===== src/rtl/ibex_trace_packer_pkg.sv =====
// Shared types and constants for the Ibex trace packer.
package ibex_trace_pkg;

  localparam int unsigned TS_W   = 28;
  localparam int unsigned DROP_W = 16;

  typedef enum logic [2:0] {
    KIND_IF            = 3'd0,
    KIND_IF_START      = 3'd1,
    KIND_IF_END        = 3'd2,
    KIND_IDEX          = 3'd3,
    KIND_IDEX_MULT_END = 3'd4,
    KIND_OVERFLOW      = 3'd5
  } trace_kind_e;

  typedef struct packed {
    trace_kind_e       kind;
    logic              c;
    logic [TS_W-1:0]   ts;
    logic [31:0]       pc;
    logic [31:0]       data;
  } trace_rec_t;

  localparam int unsigned REC_W = $bits(trace_rec_t);

  // Admission state: passing events through, or owing an overflow marker.
  typedef enum logic {
    ST_PASS = 1'b0,
    ST_PEND = 1'b1
  } adm_state_e;

  // Drop counter add that sticks at all-ones.
  function automatic logic [DROP_W-1:0] drop_sat_add(input logic [DROP_W-1:0] a,
                                                     input logic [1:0]        b);
    logic [DROP_W:0] s;
    s = {1'b0, a} + (DROP_W + 1)'(b);
    return s[DROP_W] ? {DROP_W{1'b1}} : s[DROP_W-1:0];
  endfunction

endpackage


===== src/rtl/ibex_trace_packer_if.sv =====
// Event inputs and record output stream of the trace packer.
interface ibex_trace_packer_if;

  logic        if_ev_valid;
  logic [1:0]  if_ev_kind;
  logic [31:0] if_pc;
  logic [31:0] if_insn;
  logic        if_c;
  logic [15:0] if_c_insn;
  logic        idex_ev_valid;
  logic        idex_ev_kind;
  logic [31:0] idex_pc;
  logic        out_valid;
  logic [95:0] out_data;
  logic        out_ready;

  modport master (
    output if_ev_valid, if_ev_kind, if_pc, if_insn, if_c, if_c_insn,
    output idex_ev_valid, idex_ev_kind, idex_pc, out_ready,
    input  out_valid, out_data
  );

  modport slave (
    input  if_ev_valid, if_ev_kind, if_pc, if_insn, if_c, if_c_insn,
    input  idex_ev_valid, idex_ev_kind, idex_pc, out_ready,
    output out_valid, out_data
  );

endinterface


===== src/rtl/ibex_trace_fifo_3w1r.sv =====
// FIFO with up to three ordered writes per cycle and a show-ahead read.
// Writers must never exceed the free space seen at the start of the cycle.
module ibex_trace_fifo_3w1r #(
  parameter int unsigned DEPTH = 16,
  parameter int unsigned W     = 96
) (
  input  logic                     clk,
  input  logic                     rst_n,
  input  logic [1:0]               wr_cnt,
  input  logic [W-1:0]             wr_data [3],
  output logic                     rd_valid,
  output logic [W-1:0]             rd_data,
  input  logic                     rd_ready,
  output logic [$clog2(DEPTH):0]   level
);

  localparam int unsigned AW = $clog2(DEPTH);
  localparam int unsigned LW = AW + 1;

  logic [W-1:0]  mem [DEPTH];
  logic [AW-1:0] wr_ptr;
  logic [AW-1:0] rd_ptr;
  logic          pop;

  assign rd_valid = (level != '0);
  assign rd_data  = mem[rd_ptr];
  assign pop      = rd_valid && rd_ready;

  // Storage, pointers and occupancy.
  always_ff @(posedge clk) begin
    if (!rst_n) begin
      for (int i = 0; i < int'(DEPTH); i++) mem[i] <= '0;
      wr_ptr <= '0;
      rd_ptr <= '0;
      level  <= '0;
    end else begin
      for (int i = 0; i < 3; i++) begin
        if (2'(i) < wr_cnt) mem[wr_ptr + AW'(i)] <= wr_data[i];
      end
      wr_ptr <= wr_ptr + AW'(wr_cnt);
      rd_ptr <= rd_ptr + AW'(pop);
      level  <= level + LW'(wr_cnt) - LW'(pop);
    end
  end

endmodule


===== src/rtl/ibex_trace_packer.sv =====
// Timestamps, formats and buffers Ibex IF/IDEX trace events with loss markers.
module ibex_trace_packer
  import ibex_trace_pkg::*;
#(
  parameter int unsigned DEPTH = 16,
  parameter int unsigned TS_W  = 28
) (
  input  logic                   clk,
  input  logic                   rst_n,
  input  logic                   enable,
  ibex_trace_packer_if.slave     bus,
  output logic [$clog2(DEPTH):0] fifo_level,
  output logic                   lost
);

  localparam int unsigned LW = $clog2(DEPTH) + 1;

  logic [TS_W-1:0]   ts_q;
  adm_state_e        state_q, state_d;
  logic [DROP_W-1:0] drop_q, drop_d;
  logic              lost_d;
  logic              if_acc, idex_acc;
  logic [1:0]        n;
  logic [LW-1:0]     free;
  trace_rec_t        if_rec, idex_rec, ovf_rec;
  logic              emit_mark, admit;
  logic [1:0]        wr_cnt;
  logic [REC_W-1:0]  wr_data [3];

  assign if_acc   = enable && bus.if_ev_valid && (bus.if_ev_kind != 2'd3);
  assign idex_acc = enable && bus.idex_ev_valid;
  assign n        = {1'b0, if_acc} + {1'b0, idex_acc};
  assign free     = LW'(DEPTH) - fifo_level;

  // Free-running capture timestamp.
  always_ff @(posedge clk) begin
    if (!rst_n) ts_q <= '0;
    else        ts_q <= ts_q + TS_W'(1);
  end

  // Record formatting for the three possible writes of a cycle.
  always_comb begin
    if_rec      = '0;
    if_rec.kind = trace_kind_e'({1'b0, bus.if_ev_kind});
    if_rec.ts   = ts_q;
    if (bus.if_ev_kind != 2'd1) begin
      if_rec.c    = bus.if_c;
      if_rec.pc   = bus.if_pc;
      if_rec.data = bus.if_c ? {16'h0, bus.if_c_insn} : bus.if_insn;
    end

    idex_rec      = '0;
    idex_rec.kind = bus.idex_ev_kind ? KIND_IDEX_MULT_END : KIND_IDEX;
    idex_rec.ts   = ts_q;
    idex_rec.pc   = bus.idex_pc;

    ovf_rec      = '0;
    ovf_rec.kind = KIND_OVERFLOW;
    ovf_rec.ts   = ts_q;
    ovf_rec.data = {16'h0, drop_q};
  end

  // Admission state, drop counter and sticky loss flag.
  always_ff @(posedge clk) begin
    if (!rst_n) begin
      state_q <= ST_PASS;
      drop_q  <= '0;
      lost    <= 1'b0;
    end else begin
      state_q <= state_d;
      drop_q  <= drop_d;
      lost    <= lost_d;
    end
  end

  // All-or-nothing admission; marker, then IF, then IDEX compacted into write slots.
  always_comb begin
    state_d    = state_q;
    drop_d     = drop_q;
    lost_d     = lost;
    emit_mark  = 1'b0;
    admit      = 1'b0;
    wr_cnt     = '0;
    wr_data[0] = '0;
    wr_data[1] = '0;
    wr_data[2] = '0;

    unique case (state_q)
      ST_PASS: begin
        if (free >= LW'(n)) begin
          admit = 1'b1;
        end else begin
          state_d = ST_PEND;
          drop_d  = DROP_W'(n);
          lost_d  = 1'b1;
        end
      end
      ST_PEND: begin
        if (free >= LW'(n) + LW'(1)) begin
          emit_mark = 1'b1;
          admit     = 1'b1;
          state_d   = ST_PASS;
          drop_d    = '0;
        end else begin
          drop_d = drop_sat_add(drop_q, n);
        end
      end
    endcase

    if (emit_mark) begin
      wr_data[wr_cnt] = ovf_rec;
      wr_cnt          = wr_cnt + 2'd1;
    end
    if (admit && if_acc) begin
      wr_data[wr_cnt] = if_rec;
      wr_cnt          = wr_cnt + 2'd1;
    end
    if (admit && idex_acc) begin
      wr_data[wr_cnt] = idex_rec;
      wr_cnt          = wr_cnt + 2'd1;
    end
  end

  ibex_trace_fifo_3w1r #(
    .DEPTH (DEPTH),
    .W     (REC_W)
  ) u_fifo (
    .clk      (clk),
    .rst_n    (rst_n),
    .wr_cnt   (wr_cnt),
    .wr_data  (wr_data),
    .rd_valid (bus.out_valid),
    .rd_data  (bus.out_data),
    .rd_ready (bus.out_ready),
    .level    (fifo_level)
  );

endmodule


===== src/flat_wrapper.sv =====
// flat-port wrapper written by rule: the top's interface ports become plain ports
module ibex_trace_packer_flat import ibex_trace_pkg::*;
#(
  parameter int unsigned DEPTH = 16,
  parameter int unsigned TS_W  = 28
)
  (clk, rst_n, enable, fifo_level, lost, bus_if_ev_valid, bus_if_ev_kind, bus_if_pc, bus_if_insn, bus_if_c, bus_if_c_insn, bus_idex_ev_valid, bus_idex_ev_kind, bus_idex_pc, bus_out_ready, bus_out_valid, bus_out_data);
  ibex_trace_packer_if bus_i ();
  input  logic clk;
  input  logic rst_n;
  input  logic enable;
  output logic [$clog2(DEPTH):0] fifo_level;
  output logic lost;
  input wire logic [$bits(bus_i.if_ev_valid)-1:0] bus_if_ev_valid;
  input wire logic [$bits(bus_i.if_ev_kind)-1:0] bus_if_ev_kind;
  input wire logic [$bits(bus_i.if_pc)-1:0] bus_if_pc;
  input wire logic [$bits(bus_i.if_insn)-1:0] bus_if_insn;
  input wire logic [$bits(bus_i.if_c)-1:0] bus_if_c;
  input wire logic [$bits(bus_i.if_c_insn)-1:0] bus_if_c_insn;
  input wire logic [$bits(bus_i.idex_ev_valid)-1:0] bus_idex_ev_valid;
  input wire logic [$bits(bus_i.idex_ev_kind)-1:0] bus_idex_ev_kind;
  input wire logic [$bits(bus_i.idex_pc)-1:0] bus_idex_pc;
  input wire logic [$bits(bus_i.out_ready)-1:0] bus_out_ready;
  output wire logic [$bits(bus_i.out_valid)-1:0] bus_out_valid;
  output wire logic [$bits(bus_i.out_data)-1:0] bus_out_data;
  assign bus_i.if_ev_valid = bus_if_ev_valid;
  assign bus_i.if_ev_kind = bus_if_ev_kind;
  assign bus_i.if_pc = bus_if_pc;
  assign bus_i.if_insn = bus_if_insn;
  assign bus_i.if_c = bus_if_c;
  assign bus_i.if_c_insn = bus_if_c_insn;
  assign bus_i.idex_ev_valid = bus_idex_ev_valid;
  assign bus_i.idex_ev_kind = bus_idex_ev_kind;
  assign bus_i.idex_pc = bus_idex_pc;
  assign bus_i.out_ready = bus_out_ready;
  assign bus_out_valid = bus_i.out_valid;
  assign bus_out_data = bus_i.out_data;
  ibex_trace_packer #(.DEPTH(DEPTH), .TS_W(TS_W)) u_core (.clk(clk), .rst_n(rst_n), .enable(enable), .bus(bus_i), .fifo_level(fifo_level), .lost(lost));
endmodule

===== config.mk =====
export PLATFORM = asap7
export DESIGN_NAME = ibex_trace_packer_flat
export DESIGN_NICKNAME = d
export VERILOG_FILES = /design/src/rtl/ibex_trace_packer_pkg.sv /design/src/rtl/ibex_trace_packer_if.sv /design/src/rtl/ibex_trace_fifo_3w1r.sv /design/src/rtl/ibex_trace_packer.sv /design/src/flat_wrapper.sv
export SDC_FILE = /design/constraint.sdc
export NUM_CORES = 2
export LEC_CHECK = 0
export BUFFER_PORTS_ARGS = -buffer_cell BUFx2_ASAP7_75t_R
export CORE_MARGIN = 2
export CORE_UTILIZATION = 50
export CORNER = TC
export CTS_CLUSTER_SIZE = 24
export DETAILED_ROUTE_END_ITERATION = 12
export GPL_TIMING_DRIVEN = 0
export HOLD_SLACK_MARGIN = 5.0
export PLACE_DENSITY = 0.75
export SYNTH_ARGS = -nofsm -noshare
export SYNTH_HDL_FRONTEND = slang
export SYNTH_SLANG_ARGS = --single-unit

===== constraint.sdc =====
# times in ps, capacitances in fF
create_clock -name clk -period 485 [get_ports clk]
set_input_delay 0 -clock clk [delete_from_list [all_inputs] [get_ports clk]]
set_output_delay 0 -clock clk [all_outputs]
set_load 1 [all_outputs]

==> metrics <==
total grt overflow 0; syn_nets 10600; core outline area 2610 µm²; GR Util All Layers 0.230; crit-path cells BUFx6f, BUFx3, INVx3, AND2x2, AO32x2, AOI21x1, BUFx6f, AO21x2, BUFx6f, AND4x1, BUFx4f, BUFx4f, BUFx3, AO222x2; failing checks setup timing; # setup viols final 1312; footprint of the multi-input gates 698 µm²; Top-Level Pins 225; Top FF cell, synth DFFHQNx1; largest net degree at the start of global routing 25; max incr delay on CP 56 ps; Yosys cell types 44; top cells by area, synth DFFHQNx1 (35%), AO222x2 (7.3%), BUFx2 (6.9%), OA211x2 (6.1%), NAND2x1 (4.9%); area grow syn2layout 12.6%; RSZ-0062 raised after global routing true; antenna-violating nets left 0; Die Y 55.3 µm; Synth Register Bits 1595; pre-CTS setup slack -145 ps; Post-Syn Area 1310 µm²; die width 55.3 µm; Peak Freq 1960 MHz; critical path endpoint category flip-flop; Tcrit/Tclk final 1.05; required time of the critical path 574 ps; first-pass GRT wire length 80100 µm; Pwr per Cell Area 8300 nW/µm²; endpoints failing hold 0; Hold/Removal Path Class in -> reg; Syn Inst Count 10500; GP Congestion 0.793; DR WL/cell 5.23 µm; TritonRoute pass-1 iters 8; DRC Markers 0; clock skew 12.6 ps; Pins Over Slew Limit 0; Sink Count 1595; vias in the first global route 105000; delay-heaviest family, CP buffers and inverters; CP most frequent cell BUFx6f; share of layout cells above drive strength 1 0.408; total CTS buffers 89; dpl hpwl 44700 µm; critical path class reg -> reg; CP Data Arrival Time 600 ps; Slew HR 0.567; syn_area_per_cell 0.126 µm²; Post-Route WL 62600 µm; CTS clock-pin slew for the worst setup and hold paths 18 ps; Synth Warn # 1; buffers plus inverters on the worst setup path 8; CTS tree built; Synth top cells by count DFFHQNx1 (1595), INVx1 (1303), BUFx2 (1252); Seq/Total Area, Yosys 0.354; die area 3050 µm²; H-tree depth 3; DR vias 132000; ANT cells 0; nets@finish 11400; worst-path maximum fanout 10; CP max-delay cell DFFHQNx1; routed vias/inst 11.0; kind of start point of the critical path flip-flop; Design Power 0.0123 W; fin crit period 511 ps; Slew @ Worst Pin 139 ps; final setup margin -26.0 ps; Max-cap violations 0; Bufs on Longest Clock Path 3; number of core rows 189; Max IR drop VDD 4.81 mV; Reg area 465 µm²; effective utilization at floorplan 0.503; post-synth top area cell DFFHQNx1; Filler cells 12700; share of the synthesized area in the top cell type 0.354; clk root buf BUFx16f; most common cell in the netlist DFFHQNx1; Leak 1500 nW; # port buffers 221; worst-skew pair later-pin latency 110 ps; share of synthesized flip-flops with an asynchronous set or reset 0; initial detailed-routing violation count 5041; status complete, but fails checks
-- layout by cell type (no fill, tap or decap), types with 79 or more instances in the layout --
cell	instances
DFFHQNx1	1595
AO21x1	684
BUFx3	299
NOR2x1	90
AO221x1	193
BUFx6f	142
BUFx4f	102
OAI21x1	262
NAND2x1	725
AND3x1	207
INVx1	1299
OR5x1	179
OR2x2	79
OA21x2	572
BUFx2	1491
AO222x2	549
BUFx24	92
OR3x1	633
BUFx12f	92
OAI22x1	226
AND2x2	251
AO32x1	370
OR4x1	132
OA211x2	685
-- cell families after synthesis --
group	count (synthesis)	share of synthesized area
compound gates	3766	0.354
buf+inv	2648	0.119
xor+xnor	17	0.00208
fa+ha+maj	2	0.000311
simple gates	2438	0.170
flops	1595	0.354
-- flip-flops by register name, summed over array words and instances (netlist names) --
signal                cells
u_core.drop_q            16
u_core.ts_q              28
u_core.lost               1
u_core.u_fifo.wr_ptr      4
u_core.u_fifo.mem      1536
u_core.state_q            1
u_core.u_fifo.level       5
u_core.u_fifo.rd_ptr      4
-- routing by layer --
layer | wire length [µm] | global-route usage | vias to the layer above
M1 | - | - | 40100
M2 | 14600 | 0.421 | 66800
M3 | 25300 | 0.402 | 19400
M4 | 15300 | 0.185 | 4672
M5 | 5870 | 0.127 | 988
M6 | 1200 | 0.0132 | 127
M7 | 326 | 0.00539 | -
-- final cells by class --
| type | instances | share of cell area |
|---|---|---|
| multi-input combinational | 6225 | 0.472 |
| clock buffer | 140 | 0.0327 |
| timing repair buffer | 785 | 0.0452 |
| sequential | 1595 | 0.315 |
| buffer | 1324 | 0.0834 |
| clock inverter | 26 | 0.00196 |
| inverter | 1305 | 0.0387 |
| tap | 569 | 0.0112 |
-- power breakdown --
part	switching, W	internal [W]
Combinational	0.00259	0.00182
Clock	0.00154	0.00224
Sequential	0.0000654	0.00402
-- timing repair --
| item | 4_1_cts | 5_1_grt |
|---|---|---|
| hold endpoints to repair | 993 | 0 |
| pin swaps | 26 | 131 |
| hold buffers | 387 | 0 |
| setup endpoints to repair | 1635 | 1325 |
| cloned | 12 | 28 |
| gates resized for setup | 679 | 460 |
| setup buffers | 74 | 65 |
-- worst min-delay path: cells and delay by family --
| family | cells | cell delay (ps) |
|---|---|---|
| buffers and inverters | 2 | 47 |
| AO/OA/AOI/OAI | 3 | 85 |
-- path summary, 6_finish.rpt --
path	from	end	slack [ps]	cells after the start
min reg2reg	u_core.u_fifo.mem[5][77]$_DFFE_PP_	u_core.u_fifo.mem[5][77]$_DFFE_PP_	52	1
max reg2reg	u_core.u_fifo.level[1]$_SDFF_PN0_	u_core.u_fifo.mem[6][6]$_SDFFCE_PP0P_	-26	14
min	rst_n	u_core.u_fifo.mem[6][95]$_DFFE_PP_	13	5
max	u_core.u_fifo.level[1]$_SDFF_PN0_	u_core.u_fifo.mem[6][6]$_SDFFCE_PP0P_	-26	14
-- metrics by stage --
stage	TNS, ps	std cells	area, µm²	util	hold slack, ps
finish	-11516	12000	1480	0.566	12.6
global route	-3446	12000	1480	0.566	9.10
CTS	-72.2	11900	1450	0.557	5.07
detailed placement	-98426	11300	1350	0.515	51.2
global placement	-92988	11300	1350	0.515	51.2
floorplan	-1.45	10500	1310	-	23.0
Note: power is estimated with default switching activity, not from simulation.
